===== src/rtl/ysyx_22041207_mem_rd_arbiter.sv =====
// Read arbiter that shares one memory read channel between IF and LS, with one transaction in flight.
// Define ARB_RR_EN for round-robin arbitration; otherwise LS always wins over IF.
module ysyx_22041207_mem_rd_arbiter #(
  parameter int ADDR_W = 64,
  parameter int DATA_W = 64,
  parameter int SIZE_W = 8
) (
  input  logic              clk,
  input  logic              rst,
  input  logic              if_r_valid_i,
  output logic              if_r_ready_o,
  input  logic [ADDR_W-1:0] if_r_addr_i,
  input  logic [SIZE_W-1:0] if_r_size_i,
  output logic              if_data_valid_o,
  input  logic              if_data_ready_i,
  output logic [DATA_W-1:0] if_data_o,
  input  logic              ls_r_valid_i,
  output logic              ls_r_ready_o,
  input  logic [ADDR_W-1:0] ls_r_addr_i,
  input  logic [SIZE_W-1:0] ls_r_size_i,
  output logic              ls_data_valid_o,
  input  logic              ls_data_ready_i,
  output logic [DATA_W-1:0] ls_data_o,
  output logic              mem_r_valid_o,
  input  logic              mem_r_ready_i,
  output logic [ADDR_W-1:0] mem_r_addr_o,
  output logic [SIZE_W-1:0] mem_r_size_o,
  input  logic              mem_data_valid_i,
  output logic              mem_data_ready_o,
  input  logic [DATA_W-1:0] mem_data_i,
  output logic [1:0]        owner_o
);

  typedef enum logic [1:0] {IDLE, ADDR, DATA} state_e;

  localparam logic [1:0] OWN_NONE = 2'b00;
  localparam logic [1:0] OWN_IF   = 2'b01;
  localparam logic [1:0] OWN_LS   = 2'b10;

  state_e            state_q, state_d;
  logic [1:0]        owner_q, owner_d;
  logic [ADDR_W-1:0] addr_q, addr_d;
  logic [SIZE_W-1:0] size_q, size_d;
  logic              prefer_ls;
  logic              grant_ls;
  logic              grant_if;
  logic              data_rdy;

`ifdef ARB_RR_EN
  // Set when IF owned the last completed transaction, so LS is favoured next.
  logic              last_if_q, last_if_d;
  assign prefer_ls = last_if_q;
`else
  assign prefer_ls = 1'b1;
`endif

  assign grant_ls = ls_r_valid_i && (prefer_ls || !if_r_valid_i);
  assign grant_if = if_r_valid_i && !grant_ls;

  assign mem_r_valid_o = (state_q == ADDR);
  assign mem_r_addr_o  = addr_q;
  assign mem_r_size_o  = size_q;
  assign owner_o       = owner_q;

  always_comb begin
    state_d          = state_q;
    owner_d          = owner_q;
    addr_d           = addr_q;
    size_d           = size_q;
`ifdef ARB_RR_EN
    last_if_d        = last_if_q;
`endif
    if_r_ready_o     = 1'b0;
    ls_r_ready_o     = 1'b0;
    if_data_valid_o  = 1'b0;
    ls_data_valid_o  = 1'b0;
    if_data_o        = '0;
    ls_data_o        = '0;
    data_rdy         = 1'b0;
    mem_data_ready_o = 1'b0;

    case (state_q)
      IDLE: begin
        if_r_ready_o = grant_if;
        ls_r_ready_o = grant_ls;
        if (grant_ls || grant_if) begin
          addr_d  = grant_ls ? ls_r_addr_i : if_r_addr_i;
          size_d  = grant_ls ? ls_r_size_i : if_r_size_i;
          owner_d = grant_ls ? OWN_LS : OWN_IF;
          state_d = ADDR;
        end
      end
      // Read data arriving before the address is accepted is not ours to forward.
      ADDR: begin
        if (mem_r_ready_i) state_d = DATA;
      end
      DATA: begin
        if (owner_q == OWN_LS) begin
          ls_data_valid_o = mem_data_valid_i;
          ls_data_o       = mem_data_i;
          data_rdy        = ls_data_ready_i;
        end else begin
          if_data_valid_o = mem_data_valid_i;
          if_data_o       = mem_data_i;
          data_rdy        = if_data_ready_i;
        end
        mem_data_ready_o = data_rdy;
        if (mem_data_valid_i && data_rdy) begin
          state_d   = IDLE;
          owner_d   = OWN_NONE;
`ifdef ARB_RR_EN
          last_if_d = (owner_q == OWN_IF);
`endif
        end
      end
      default: state_d = IDLE;
    endcase
  end

  always_ff @(posedge clk) begin
    if (rst) begin
      state_q   <= IDLE;
      owner_q   <= OWN_NONE;
      addr_q    <= '0;
      size_q    <= '0;
`ifdef ARB_RR_EN
      last_if_q <= 1'b1;
`endif
    end else begin
      state_q   <= state_d;
      owner_q   <= owner_d;
      addr_q    <= addr_d;
      size_q    <= size_d;
`ifdef ARB_RR_EN
      last_if_q <= last_if_d;
`endif
    end
  end

endmodule


===== config.mk =====
export PLATFORM = ihp-sg13g2
export DESIGN_NAME = ysyx_22041207_mem_rd_arbiter
export DESIGN_NICKNAME = d
export VERILOG_FILES = /design/src/rtl/ysyx_22041207_mem_rd_arbiter.sv
export SDC_FILE = /design/constraint.sdc
export NUM_CORES = 1
export LEC_CHECK = 0
export BUFFER_PORTS_ARGS = -buffer_cell sg13g2_buf_4
export CAP_MARGIN = 0
export CORE_UTILIZATION = 45
export CTS_CLUSTER_DIAMETER = 30
export DETAILED_ROUTE_END_ITERATION = 7
export GPL_TIMING_DRIVEN = 0
export PLACE_DENSITY = 0.87
export SETUP_SLACK_MARGIN = 0.02
export SLEW_MARGIN = 40
export SYNTH_ARGS = -nofsm -noshare
export SYNTH_HDL_FRONTEND = slang
export SYNTH_SLANG_ARGS = --single-unit
export TNS_END_PERCENT = 20

===== constraint.sdc =====
create_clock -name clk -period 0.9 [get_ports clk]
set_input_delay 0.09 -clock clk [delete_from_list [all_inputs] [get_ports clk]]
set_output_delay 0.09 -clock clk [all_outputs]
set_load 0.01 [all_outputs]

Word-level counts from Yosys, hierarchy flattened. Index checks and enable logic that the tools add are counted. W data, S select, Z words.

Reduce and logical (&&, ||, !) cells: 9. Equal/unequal tests: 6. Mux-type cells: 22.

Operator list (count): $mux W64 (5); $mux W2 (5); $mux W1 (9); $mux W8 (1); $pmux W2 S3 (1); $reduce_and A3 Y1 (2); $eq A2 B2 Y1 const B (2); $ne A2 B2 Y1 const B (2); $pmux W2 S2 (1); $eq A2 B1 Y1 const B (1); $logic_and A1 B1 Y1 (2); $logic_not A2 Y1 (1); $ne A2 B1 Y1 const B (1); $reduce_and A2 Y1 (1); $reduce_bool A2 Y1 (1); $logic_not A1 Y1 (1); $logic_or A1 B1 Y1 (1).

Bits in registers: 76. Word-level logic and storage cells: 41. Output and inout bits: 208. Bits of input ports: 216.

Depth between registers and ports, before layout. Gate-level depths: netlist (run 1).

Depth after elaboration: 6. Gate-level depth with buffers: 6. Mapped depth without buffers: 3.

Least setup slack after synthesis (run 1). No wires, ideal clock.

Kind: flip-flop to flip-flop. Start: register state_q[1]. End: register addr_q[10] (netlist: mem_r_addr_o[10]). Cell stages (with the launch flop): 6. Arrival time: 665 ps. Required time: 774 ps. Period minus slack after synthesis: 792 ps. Library setup time: 126 ps. Path slack: 108 ps. Path through: dfrbpq_1 -> or2_1 -> buf_8 -> buf_2 -> nor3_1 -> nor3_1.

Word-level cells in the longest chain between the ends: 2.

RTL lines: from (decl) (RTL line 40) `state_e state_q, state_d;`; from (signal assigned) (RTL line 130) `state_q <= state_d;`; $logic_not A2 Y1 (RTL line 82) `case (state_q)`; $reduce_and A2 Y1 (no line); to (signal assigned) (RTL line 132) `addr_q <= addr_d;`; to (decl) (RTL line 42) `logic [ADDR_W-1:0] addr_q, addr_d;`.

Every way passes these cells. A chain may end at the register's enable or synchronous reset.

Final worst setup path (run 1).
Start: register state_q[0]. End: output if_data_o[25].

Word-level cells in the longest chain between the ends: 2.

RTL lines: $eq A2 B2 Y1 (RTL line 82); $mux W64 (RTL line 82); to (decl) (RTL line 16) `output logic [DATA_W-1:0] if_data_o,`.

Every way passes these cells.

==> impl_summary.log, run 1 <==
INFO  metric status = finished with violations
INFO  metric failed_checks = fanout limit, setup timing
INFO  metric global_route.peak_usage_layer = Metal2
INFO  metric timing_worst_slew_pin_value = 0.2991 ns
INFO  metric library_cell_with_the_largest_summed_area_after_synthesis = sg13g2_dfrbpq_1
INFO  metric drtAntennaViolNets = 0
INFO  metric drt_first_iter_violations = 792
INFO  metric drive_gt1_frac = 0.5362
INFO  metric post_drt_via_cell_ratio = between 6 and 7
INFO  metric synthToLayoutAreaGrowth = 104.0%
INFO  metric antenna_cells_inserted = 0
INFO  metric maximum_number_of_pins_on_one_net_before_global_route_repair = 17
INFO  metric critPathRequiredTime = 0.81 ns
INFO  metric timing.reg2reg.setup_slack = -0.37 ns
INFO  metric fp.dieW = about 180 um
INFO  metric vdd_drop_max = around 0.014 V
INFO  metric timing.final.max_slew_violations = 0
INFO  metric cts-buffers-inserted = 17
INFO  metric final_period_minus_worst_setup_slack = 1.382 ns
INFO  metric crit_path_end_kind = primary output
INFO  metric final_min_period_over_clock_period = 1.536
INFO  metric port-buffer-count = roughly 420
INFO  metric finalSetupViolations = 209
INFO  metric post_layout_nonfiller_instances = 1,188
INFO  metric synth_top_cells_by_area = sg13g2_dfrbpq_1 (38%), sg13g2_mux2_1 (14%), sg13g2_nor3_1 (13%)
INFO  metric worstHoldPathType = in2reg
INFO  metric design.final.nets = 1,402
INFO  metric routability_congestion = 0.6154
INFO  metric track_usage = 0.1662
INFO  metric cp_max_fo = 8
INFO  metric detailed_place_hpwl = 31,820 um
INFO  metric avgSynthCellArea = 16.53 um^2
INFO  metric placementRows = 38
INFO  metric grt_setup_unrepaired = true
INFO  metric num_io_pins = 424
INFO  metric hold_violations = 0
INFO  metric timing.hold.ws = 0.09161 ns
INFO  metric cts_root_buf = sg13g2_buf_8
INFO  metric final.setup_skew = between 0.003 and 0.004 ns
INFO  metric metal4_usage = 0.01706
INFO  metric slew_headroom = 0.8807
INFO  metric postSynthCellCount = 594
INFO  metric synth-seq-area-share = 0.3791
INFO  metric drc = 0
INFO  metric ys_ff_latch = 76
INFO  metric min_setup_slack_post_route = -0.4823 ns
INFO  metric pins_over_their_fanout_limit = 1
INFO  metric power-per-cell-area = 634.2 nW/um^2
INFO  metric route.vias.total = just under 8k
INFO  metric clock_sinks = between 70 and 80
INFO  metric dpl.cell_count = 1,152
INFO  metric clk_latency = 0.29 ns
INFO  metric worst-endpoint-arrival = about 1.3 ns
INFO  metric worstSetupPathType = reg2out
INFO  metric detail_route.first_pass.iterations = 5
INFO  metric synth.cell_area = 9821 um^2
INFO  metric yosys_warnings = 1
INFO  metric taps = 0
INFO  metric fmaxAchievable = 0.7234 GHz
INFO  metric clock_tree.htree_level_count = 4
INFO  metric core_region_area = 21,170 um^2
INFO  metric vias_in_the_first_global_route = 6,916
INFO  metric die_h = 182.7 um
INFO  metric global_route.usage.metal3 = 0.2567
INFO  metric post_drt_wl_per_cell = 42.90 um
INFO  metric yosys.area.top_type_share = 0.3791
INFO  metric power_total = 12.71 mW
INFO  metric netlist-cell-type-count = 28
INFO  metric overflow = 0
INFO  metric die-area = 33,390 um^2
INFO  metric grt_pass1_wl = 60,320 um
INFO  metric total_leakage_power = approximately 420 nW
INFO  metric worst_setup_path_start_kind = register
INFO  metric layout.core_utilization = 0.9466
INFO  metric worst_setup_hold_path_clk_slew = 0.03 ns
INFO  metric cts_tree = built
INFO  metric finalWirelength = 50,970 um
INFO  metric grt_util_metal2 = 0.4095
INFO  metric floorplan.initialDensity = 0.4640
INFO  metric reported_max_cap_violation_count = 0
INFO  metric timing.setup.tns = -73.60 ns
INFO  metric grt_antenna_before_repair = 0
INFO  metric deepest_clock_path_buffer_count = 2
## repair_timing
| action | in CTS | in global routing |
|---|---|---|
| pin swaps | 67 | 45 |
| gates resized for setup | 177 | 120 |
| hold buffers | 1 | 0 |
| setup endpoints to repair | 208 | 208 |
| endpoints found under the hold margin | 1 | 0 |
| setup buffers | 8 | 6 |
## layout by cell type (no fill, tap or decap)
cell type / instances
sg13g2_buf_4: 353
sg13g2_buf_8: 120
sg13g2_and2_1: 99
sg13g2_nor3_1: 94
sg13g2_tiehi: 76
sg13g2_mux2_1: 73
sg13g2_dfrbpq_1: 72
sg13g2_a21oi_1: 68
sg13g2_nor3_2: 50
sg13g2_buf_1: 46
sg13g2_buf_16: 45
sg13g2_and2_2: 35
sg13g2_buf_2: 15
sg13g2_inv_1: 9
sg13g2_nor2_2: 4
sg13g2_a21oi_2: 4
sg13g2_dfrbpq_2: 4
sg13g2_nor2b_1: 2
sg13g2_nand2b_1: 2
sg13g2_nor2b_2: 2
sg13g2_nand2_2: 2
sg13g2_a21o_1: 2
sg13g2_a221oi_1: 2
sg13g2_nand2b_2: 1
sg13g2_mux2_2: 1
sg13g2_or2_2: 1
sg13g2_or2_1: 1
sg13g2_a22oi_1: 1
sg13g2_nor2_1: 1
sg13g2_nand3b_1: 1
sg13g2_o21ai_1: 1
sg13g2_dlygate4sd3_1: 1
## cells in the mapped netlist
cell type and instances:
sg13g2_a22oi_1 1, sg13g2_nand2_1 1, sg13g2_nor3_1 142, sg13g2_nand2b_2 1
sg13g2_nand2b_1 2, sg13g2_or2_2 1, sg13g2_nor3_2 2, sg13g2_dfrbpq_1 76
sg13g2_nor2_2 4, sg13g2_nor2b_1 3, sg13g2_buf_1 7, sg13g2_nand2_2 1
sg13g2_or2_1 1, sg13g2_buf_16 7, sg13g2_buf_8 27, sg13g2_buf_4 11
sg13g2_nor2_1 1, sg13g2_o21ai_1 1, sg13g2_nand3b_1 1, sg13g2_buf_2 13
sg13g2_a21oi_1 72, sg13g2_tiehi 1, sg13g2_a21o_1 2, sg13g2_nor2b_2 1
sg13g2_inv_1 5, sg13g2_a221oi_1 2, sg13g2_mux2_1 74, sg13g2_and2_1 134
## sequential cells by signal (all words and copies together) (netlist names)
name and count:
mem_r_addr_o 64, mem_r_size_o 8, owner_o 2, state_q 2
## critical path: stages (launching register included)
cell	delay, ns
sg13g2_dfrbpq_2	0.19
sg13g2_nand2b_2	0.13
sg13g2_nor2_2	0.12
sg13g2_buf_8	0.11
sg13g2_buf_16	0.08
sg13g2_buf_16	0.07
sg13g2_buf_16	0.07
sg13g2_and2_1	0.12
sg13g2_buf_8	0.09
## path summary, 6_finish.rpt
kind	start	to	cells past startpoint
worst min register to register	mem_r_addr_o[56]$_SDFFE_PP0P_	mem_r_addr_o[56]$_SDFFE_PP0P_	2
worst max register to register	state_q[0]$_SDFFE_PP0P_	mem_r_addr_o[23]$_SDFFE_PP0P_	10
worst min-delay path	rst	mem_r_addr_o[35]$_SDFFE_PP0P_	3
worst max-delay path	state_q[0]$_SDFFE_PP0P_	if_data_o[25]	8
## routing by layer
layer / wire (um) / vias up
Metal3: 21300 / 621
Metal4: 5319 / 12
Metal2: 24280 / 3840
Metal5: 65 / -
Metal1: - / 3226
## stage by stage
step | setup slack [ns] | area [um^2]
floorplan | 0.1085 | 10370
finish | -0.4823 | 20040
global route | -0.5360 | 20040
detailed placement | -0.7194 | 16930
CTS | -0.3956 | 19160
global placement | -0.04120 | 16480
## logic make-up after synthesis
family | synth area share
other | 0.0007390
AOI/OAI and AO/OA | 0.07408
buffers and inverters | 0.1334
DFF | 0.3791
and+or+nand+nor | 0.2760
muxes | 0.1367
## layout make-up
cell class	instances	area (um^2)
repair buffers	498	8219
multi-input cells	447	5224
flip-flops and latches	76	3730
plain buffers	65	1513
fillers	344	1130
clock buffers	17	749.3
tie cells	76	551.6
inverters	5	27.22
clock inverters	4	21.77
## where the power goes
part | internal [mW] | total, mW | switching (mW)
sequential | 5.07 | 5.26 | 0.184
combinational | 2.02 | 3.58 | 1.56
clock | 2.67 | 3.87 | 1.20
total | 9.76 | 12.7 | 2.95
Note: power is estimated with default switching activity, not from simulation.
==> run 2: changes to the inputs <==
Settings changed: CORE_ASPECT_RATIO from default to 2, CORE_MARGIN from default to 25, TNS_END_PERCENT 20 to 50.
==> impl_summary.log, run 2 <==
INFO  metric worst_endpoint_kind = primary output
INFO  metric deepest_clock_path_buffer_count = 2 (unchanged)
INFO  metric synth_ff_type = sg13g2_dfrbpq_1
INFO  metric yosys_warnings = 1 (unchanged)
INFO  metric timing.grt.repair.worst_endpoint = ls_data_o[56]
INFO  metric cts-buffers-inserted = 17 (unchanged)
INFO  metric clock_tree.htree_level_count = 4 (unchanged)
INFO  metric synth.cell_area = 9821 um^2 (unchanged)
INFO  metric status = aborted with a tool error
INFO  metric library_cell_with_the_largest_summed_area_after_synthesis = sg13g2_dfrbpq_1
INFO  metric ys_ff_latch = 76 (unchanged)
INFO  metric num_io_pins = 424 (unchanged)
INFO  metric tool.error = [ERROR DPL-0038] Utilization greater than 100%, impossible to legalize
INFO  metric synth_top_cells_by_area = sg13g2_dfrbpq_1 (38%), sg13g2_mux2_1 (14%), sg13g2_nor3_1 (13%)
INFO  metric postSynthCellCount = 594 (unchanged)
INFO  metric dpl.cell_count = 1,152 (unchanged)
INFO  metric placementRows = 54 (+42%)
INFO  metric placed_area = 16,930 um^2 (unchanged)
INFO  metric stop_stage = 5_1_grt
INFO  metric clock_sinks = 76 (unchanged)
INFO  metric routability_congestion = 0.6733 (+9.4%)
INFO  metric avgSynthCellArea = 16.53 um^2 (unchanged)
INFO  metric die_h = 258.9 um (+42%)
INFO  metric port-buffer-count = 421 (unchanged)
INFO  metric netlist_top_cells_count = sg13g2_nor3_1 (142), sg13g2_and2_1 (134), sg13g2_dfrbpq_1 (76)
INFO  metric fp.dieW = 154.5 um (-15%)
INFO  metric post-place-ws = -0.6853 ns (+0.03414 ns)
INFO  metric floorplan.initialDensity = 0.4641 (about the same)
INFO  metric synth_most_common_cell = sg13g2_nor3_1
INFO  metric netlist-cell-type-count = 28 (unchanged)
INFO  metric yosys.area.top_type_share = 0.3791 (unchanged)
INFO  metric cts_root_buf = sg13g2_buf_8
INFO  metric synth-seq-area-share = 0.3791 (unchanged)
INFO  metric maximum_number_of_pins_on_one_net_before_global_route_repair = 17
INFO  metric detailed_place_hpwl = 36,240 um (+14%)
[run 2: cell counts after synthesis]
Identical to the previous run, type by type.
[run 2: kinds of logic after synthesis]
kind of cell | after synthesis | synth area share
mux | 74 | 0.1367
compound gates | 78 | 0.07408
buf+inv | 70 | 0.1334
flops | 76 | 0.3791
simple gates | 295 | 0.2760
other cells | 1 | 0.0007390
[run 2: through the flow]
stage	setup TNS, ns	util
after global placement	-1.431	0.7785
after detailed placement	-91.02	0.7998
after CTS	-53.51	0.9358
after floorplan	0	-
[run 2: timing repair]
item                       CTS
setup endpoints to repair  208
hold endpoints to repair     1
resized for setup          258
setup buffers               13
gates cloned                 0
hold buffers                 1
pin swaps                  104
==> run 3: changes to the inputs <==
Settings changed: CORE_ASPECT_RATIO 2 to default, CORE_UTILIZATION 45 to 30, CTS_CLUSTER_DIAMETER 30 to default, PLACE_DENSITY 0.87 to default, PLACE_DENSITY_LB_ADDON from default to 0.15, SETUP_SLACK_MARGIN 0.02 to default.
==> impl_summary.log, run 3 (synthesis gave the netlist of run 1 again) <==
INFO  metric layout.cells.most_common = sg13g2_buf_4
INFO  metric antenna_cells_inserted = 0
INFO  metric post_layout_nonfiller_instances = 1,191
INFO  metric final_min_period_over_clock_period = 1.445
INFO  metric worst_setup_hold_path_clk_slew = 0.03 ns
INFO  metric power-per-cell-area = 614.4 nW/um^2
INFO  metric number_of_flip_flops_in_the_largest_register = 64
INFO  metric finalWirelength = 46,190 um
INFO  metric finalSetupViolations = about 210
INFO  metric deepest_clock_path_buffer_count = 2 (unchanged)
INFO  metric area.sequential = 3730 um^2
INFO  metric total_leakage_power = ~1000 nW
INFO  metric final_period_minus_worst_setup_slack = 1.300 ns
INFO  metric slew_headroom = 0.8922
INFO  metric fp.dieW = 230.9 um (+50%)
INFO  metric core_region_area = 32,060 um^2
INFO  metric taps = 0
INFO  metric most_frequent_cells_in_the_layout = sg13g2_buf_4 (320), sg13g2_buf_8 (151), sg13g2_and2_1 (108)
INFO  metric final.setup_skew = about 0.0049 ns
INFO  metric timing.hold.ws = 0.08400 ns
INFO  metric layout.core_utilization = 0.6507
INFO  metric cp_max_fo = 8
INFO  metric clock_sinks = 76 (unchanged)
INFO  metric placementRows = 47 (-13%)
INFO  metric reported_max_cap_violation_count = 0
INFO  metric cts_tree = built
INFO  metric cts-buffers-inserted = 17 (unchanged)
INFO  metric timing.setup.tns = -54.81 ns
INFO  metric drt_first_iter_violations = 376
INFO  metric metal4WireLength = 1179 um
INFO  metric fmaxAchievable = 0.7690 GHz
INFO  metric worst_setup_path_start_kind = register
INFO  metric grt_antenna_before_repair = 0
INFO  metric num_io_pins = 424 (unchanged)
INFO  metric fillerInstances = 1,478
INFO  metric dpl.cell_count = 1,152 (unchanged)
INFO  metric grt_setup_unrepaired = true
INFO  metric vias_in_the_first_global_route = 6,883
INFO  metric drtAntennaViolNets = 0
INFO  metric post_drt_via_cell_ratio = 5.461
INFO  metric status = finished with violations
INFO  metric die_h = 230.9 um (-11%)
INFO  metric cts_root_buf = sg13g2_buf_8
INFO  metric floorplan.initialDensity = 0.3063 (-0.1578)
INFO  metric vdd_drop_max = 0.01559 V
INFO  metric worst-endpoint-arrival = 1.21 ns
INFO  metric timing.final.max_slew_violations = 0
INFO  metric drive_gt1_frac = 0.5558
INFO  metric worstHoldPathType = in2reg
INFO  metric detail_route.wirelength.metal2 = ~25,000 um
INFO  metric track_usage = 0.1100
INFO  metric clock_tree.htree_level_count = 4 (unchanged)
INFO  metric maximum_number_of_pins_on_one_net_before_global_route_repair = 17
INFO  metric worstSetupPathType = reg2out
INFO  metric metal3RoutedLength = 20,380 um
INFO  metric min_setup_slack_post_route = -0.4003 ns
INFO  metric drc = 0
INFO  metric route.vias.total = 6,504
INFO  metric overflow = 0
INFO  metric routability_congestion = 0.7066 (+4.9%)
INFO  metric die-area = roughly 53,000 um^2
INFO  metric total_area_of_multi_input_combinational_cells = 5427 um^2
INFO  metric critPathRequiredTime = 0.81 ns
INFO  metric clk_latency = 0.29 ns
INFO  metric pins_over_their_fanout_limit = 1
INFO  metric timing_worst_slew_pin_value = between 0.2 and 0.3 ns
INFO  metric grt_pass1_wl = 63,400 um
INFO  metric post_drt_wl_per_cell = 38.78 um
INFO  metric design.final.nets = 1,405
INFO  metric synthToLayoutAreaGrowth = 112.4%
INFO  metric detail_route.first_pass.iterations = 4
INFO  metric detailed_place_hpwl = 37,130 um (+2.4%)
INFO  metric port-buffer-count = 421 (unchanged)
INFO  metric failed_checks = fanout limit, setup timing
INFO  metric hold_violations = 0
INFO  metric crit_path_end_kind = primary output
==> run 3: metrics by stage <==
stage	area [um^2]	setup WS, ns	power [mW]
after floorplan	10370	0.1085	6.481
after global placement	16480	-0.02557	7.987
after detailed placement	16930	-0.6210	8.099
after CTS	20100	-0.4042	12.59
after global routing	20860	-0.4890	13.30
final	20860	-0.4003	12.82
==> run 3: final timing paths <==
path,from,endpoint,slack [ns],depth (start not counted)
worst min-delay path,mem_data_valid_i,owner_o[0]$_SDFFE_PP0P_,0.08,3
worst min register to register,mem_r_addr_o[13]$_SDFFE_PP0P_,mem_r_addr_o[13]$_SDFFE_PP0P_,0.29,2
worst max register to register,state_q[0]$_SDFFE_PP0P_,mem_r_addr_o[27]$_SDFFE_PP0P_,-0.19,9
worst max-delay path,state_q[0]$_SDFFE_PP0P_,ls_data_o[39],-0.40,8
==> run 3: area by class of cell <==
| type | count | area share |
|---|---|---|
| multi-input combinational | 447 | 0.2601 |
| tie | 76 | 0.02644 |
| timing repair buffer | 502 | 0.4153 |
| clock inverter | 4 | 0.001044 |
| clock buffer | 17 | 0.03592 |
| inverter | 5 | 0.001478 |
| buffer | 64 | 0.08096 |
| sequential | 76 | 0.1788 |
==> run 3: timing repair <==
item                                   4_1_cts  5_1_grt
setup buffers                               15        7
setup endpoints to repair                  209      208
gates resized for setup                    274       98
hold buffers                                 1        0
pin swaps                                  118       51
endpoints found under the hold margin        1        0
==> run 3: worst max-delay path, stage by stage (launching register included) <==
cell,delay [ns]
sg13g2_dfrbpq_2,0.18
sg13g2_nand2b_2,0.12
sg13g2_nor2_2,0.10
sg13g2_buf_8,0.10
sg13g2_buf_16,0.08
sg13g2_buf_8,0.08
sg13g2_buf_16,0.07
sg13g2_and2_1,0.11
sg13g2_buf_8,0.09
==> run 3: routing by layer <==
layer / track usage / up-vias / part of all wire
Metal1: - / 3239 / -
Metal3: 0.1761 / 125 / 0.44
Metal5: 0 / - / 0.00015
Metal4: 0.006117 / 2 / 0.026
Metal2: 0.2678 / 3138 / 0.53
==> run 3: where the power goes <==
part,internal (mW),switching [mW]
combinational,2.29,1.44
clock,2.67,1.19
sequential,5.07,0.153
==> run 4: changes to the inputs <==
Settings changed: CORE_MARGIN 25 to default, HOLD_SLACK_MARGIN from default to 0.05.
==> impl_summary.log, run 4 (synthesis gave the netlist of run 1 again) <==
INFO  metric crit_path_top_delay_cell = sg13g2_dfrbpq_2
INFO  metric holdPathEnd = owner_o[0]$_SDFFE_PP0P_
INFO  metric reported_max_cap_violation_count = 0 (unchanged)
INFO  metric finalSetupViolations = 209 (unchanged)
INFO  metric worst_setup_path_start_kind = register
INFO  metric pins_over_their_fanout_limit = 1 (unchanged)
INFO  metric grt_pass1_wl = 58,020 um (-8.5%)
INFO  metric clk_latency = 0.30 ns (about the same)
INFO  metric fmaxAchievable = 0.7614 GHz (-1.0%)
INFO  metric final_min_period_over_clock_period = 1.459 (+0.01453)
INFO  metric number_of_flip_flops_in_the_largest_register = 64 (unchanged)
INFO  metric die-area = 46,630 um^2 (-13%)
INFO  metric worstHoldPathType = in2reg
INFO  metric maximum_number_of_pins_on_one_net_before_global_route_repair = 17 (unchanged)
INFO  metric timing.critical_path.cells = nand2b_2 > nor2_2 > buf_8 > buf_16 > buf_8 > buf_16 > and2_1 > buf_8
INFO  metric clock_tree.htree_level_count = 4 (unchanged)
INFO  metric grt_antenna_before_repair = 0 (unchanged)
INFO  metric cts-buffers-inserted = 17 (unchanged)
INFO  metric placementRows = 47 (unchanged)
INFO  metric timing.setup.tns = -55.89 ns (-1.072 ns)
INFO  metric critical_path.max_stage_delay = 0.18 ns (about the same)
INFO  metric status = finished with violations
INFO  metric post_drt_wl_per_cell = 35.72 um (-7.9%)
INFO  metric detailed_place_hpwl = 33,960 um (-8.5%)
INFO  metric drc = 0 (unchanged)
INFO  metric detail_route.first_pass.iterations = 4 (unchanged)
INFO  metric num_io_pins = 424 (unchanged)
INFO  metric route.vias.total = 6,490 (-0.22%)
INFO  metric drive_gt1_frac = 0.5439 (-0.01198)
INFO  metric reg2regPathDepth = 11 (+2)
INFO  metric metal3RoutedLength = 18,010 um (-12%)
INFO  metric final_cell_area = 20,690 um^2 (-0.85%)
INFO  metric metal4WireLength = 1264 um (+7.2%)
INFO  metric port-buffer-count = 421 (unchanged)
INFO  metric worstSetupPathType = reg2out
INFO  metric cts_root_buf = sg13g2_buf_8
INFO  metric timing.final.max_slew_violations = 0 (unchanged)
INFO  metric deepest_clock_path_buffer_count = 2 (unchanged)
INFO  metric synthToLayoutAreaGrowth = 110.6%
INFO  metric routability_congestion = 0.5713 (-19%)
INFO  metric timing.reg2reg.setup_slack = -0.26 ns (-0.07 ns)
INFO  metric power_total = 12.62 mW (-1.6%)
INFO  metric layout.cells.most_common = sg13g2_buf_4
INFO  metric failed_checks = fanout limit, setup timing
INFO  metric worst_setup_hold_path_clk_slew = 0.03 ns (about the same)
INFO  metric placed_area = 16,930 um^2 (unchanged)
INFO  metric fp.dieW = 215.9 um (-6.5%)
INFO  metric most_frequent_cells_in_the_layout = sg13g2_buf_4 (314), sg13g2_buf_8 (157), sg13g2_and2_1 (107)
INFO  metric grt_setup_unrepaired = true
INFO  metric post_drt_via_cell_ratio = 5.422 (-0.72%)
INFO  metric track_usage = 0.1145 (+0.004479)
INFO  metric cp_max_fo = 8 (unchanged)
INFO  metric floorplan.initialDensity = 0.3063 (unchanged)
INFO  metric worst-endpoint-arrival = 1.22 ns (about the same)
INFO  metric crit_family = buffers and inverters
INFO  metric r2r-start = state_q[0]$_SDFFE_PP0P_
INFO  metric crit_path_end_kind = primary output
INFO  metric vdd_drop_max = 0.009030 V (-42%)
INFO  metric critPathRequiredTime = 0.81 ns (about the same)
INFO  metric die_h = 215.9 um (-6.5%)
INFO  metric final.setup_skew = 0.009519 ns (+0.004613 ns)
INFO  metric drt_first_iter_violations = 344 (-8.5%)
INFO  metric layout.core_utilization = 0.6451 (-0.005545)
INFO  metric core_region_area = 32,060 um^2 (unchanged)
INFO  metric min_from = mem_data_valid_i
INFO  metric post-place-ws = -0.7401 ns (-0.1191 ns)
INFO  metric post_layout_nonfiller_instances = 1,197 (+0.50%)
INFO  metric finalWirelength = 42,760 um (-7.4%)
INFO  metric power-per-cell-area = 610.1 nW/um^2 (-0.71%)
INFO  metric timing.hold.ws = 0.07580 ns (-0.008195 ns)
INFO  metric detail_route.wirelength.metal2 = 23,480 um (-4.6%)
INFO  metric taps = 0 (unchanged)
INFO  metric drtAntennaViolNets = 0 (unchanged)
INFO  metric design.final.nets = 1,411 (+0.43%)
INFO  metric hold_violations = 0 (unchanged)
INFO  metric cp_num_buf_inv = 5 (unchanged)
INFO  metric min_setup_slack_post_route = -0.4134 ns (-0.01308 ns)
INFO  metric clock_sinks = 76 (unchanged)
INFO  metric min_delay_path_depth = 3 (unchanged)
INFO  metric timing_worst_slew_pin_value = 0.2449 ns (-0.02536 ns)
INFO  metric dpl.cell_count = 1,152 (unchanged)
INFO  metric cts_tree = built
INFO  metric critical_path.reg2reg.endpoint = owner_o[1]$_SDFFE_PP0P_
INFO  metric slew_headroom = 0.9023 (+0.01011)
INFO  metric total_leakage_power = 1008 nW (about the same)
INFO  metric timing.critical_path.mode_cell = sg13g2_buf_8
INFO  metric final_period_minus_worst_setup_slack = 1.313 ns (+0.01308 ns)
INFO  metric overflow = 0 (unchanged)
INFO  metric vias_in_the_first_global_route = 6,842 (-0.60%)
INFO  metric antenna_cells_inserted = 0 (unchanged)
[run 4: timing repair]
action | 4_1_cts | 5_1_grt
hold endpoints to repair | 2 | 0
setup buffers | 22 | 6
resized for setup | 269 | 94
pin swaps | 136 | 34
endpoints found under the setup margin | 208 | 210
hold buffers | 1 | 0
[run 4: cell type report]
class | instances | area, um^2
fill | 1533 | 11380
timing repair buffer | 509 | 8836
multi-input combinational | 447 | 5284
sequential | 76 | 3730
buffer | 63 | 1482
clock buffer | 17 | 749.3
tie | 76 | 551.6
inverter | 5 | 30.84
clock inverter | 4 | 21.77
[run 4: worst max-delay path by stage]
stage	startpoint	end	cells after the start
final	state_q[0]$_SDFFE_PP0P_	ls_data_o[16]	8
after global routing	state_q[0]$_SDFFE_PP0P_	if_data_o[24]	8
after detailed placement	ls_r_valid_i	mem_r_addr_o[26]$_SDFFE_PP0P_	8
after floorplan	state_q[1]$_SDFFE_PP0P_	mem_r_addr_o[10]$_SDFFE_PP0P_	5
after CTS	owner_o[0]$_SDFFE_PP0P_	ls_data_o[2]	8
after global placement	owner_o[0]$_SDFFE_PP0P_	ls_data_o[62]	6
[run 4: tightest hold or removal path, stage by stage]
cell and delay [ns]:
sg13g2_buf_4 0.08, sg13g2_and2_1 0.10, sg13g2_a221oi_1 0.07
[run 4: routing by layer]
metal	vias to the layer above	share of wire	global-route usage
Metal1	3245	-	-
Metal2	3101	0.55	0.2954
Metal4	2	0.030	0.001329
Metal3	142	0.42	0.1736
Metal5	-	0.000047	0
[run 4: power by group]
| part | switching, mW | internal (mW) |
|---|---|---|
| Clock | 1.15 | 2.67 |
| Sequential | 0.153 | 5.07 |
| Combinational | 1.37 | 2.20 |
| Total | 2.68 | 9.94 |
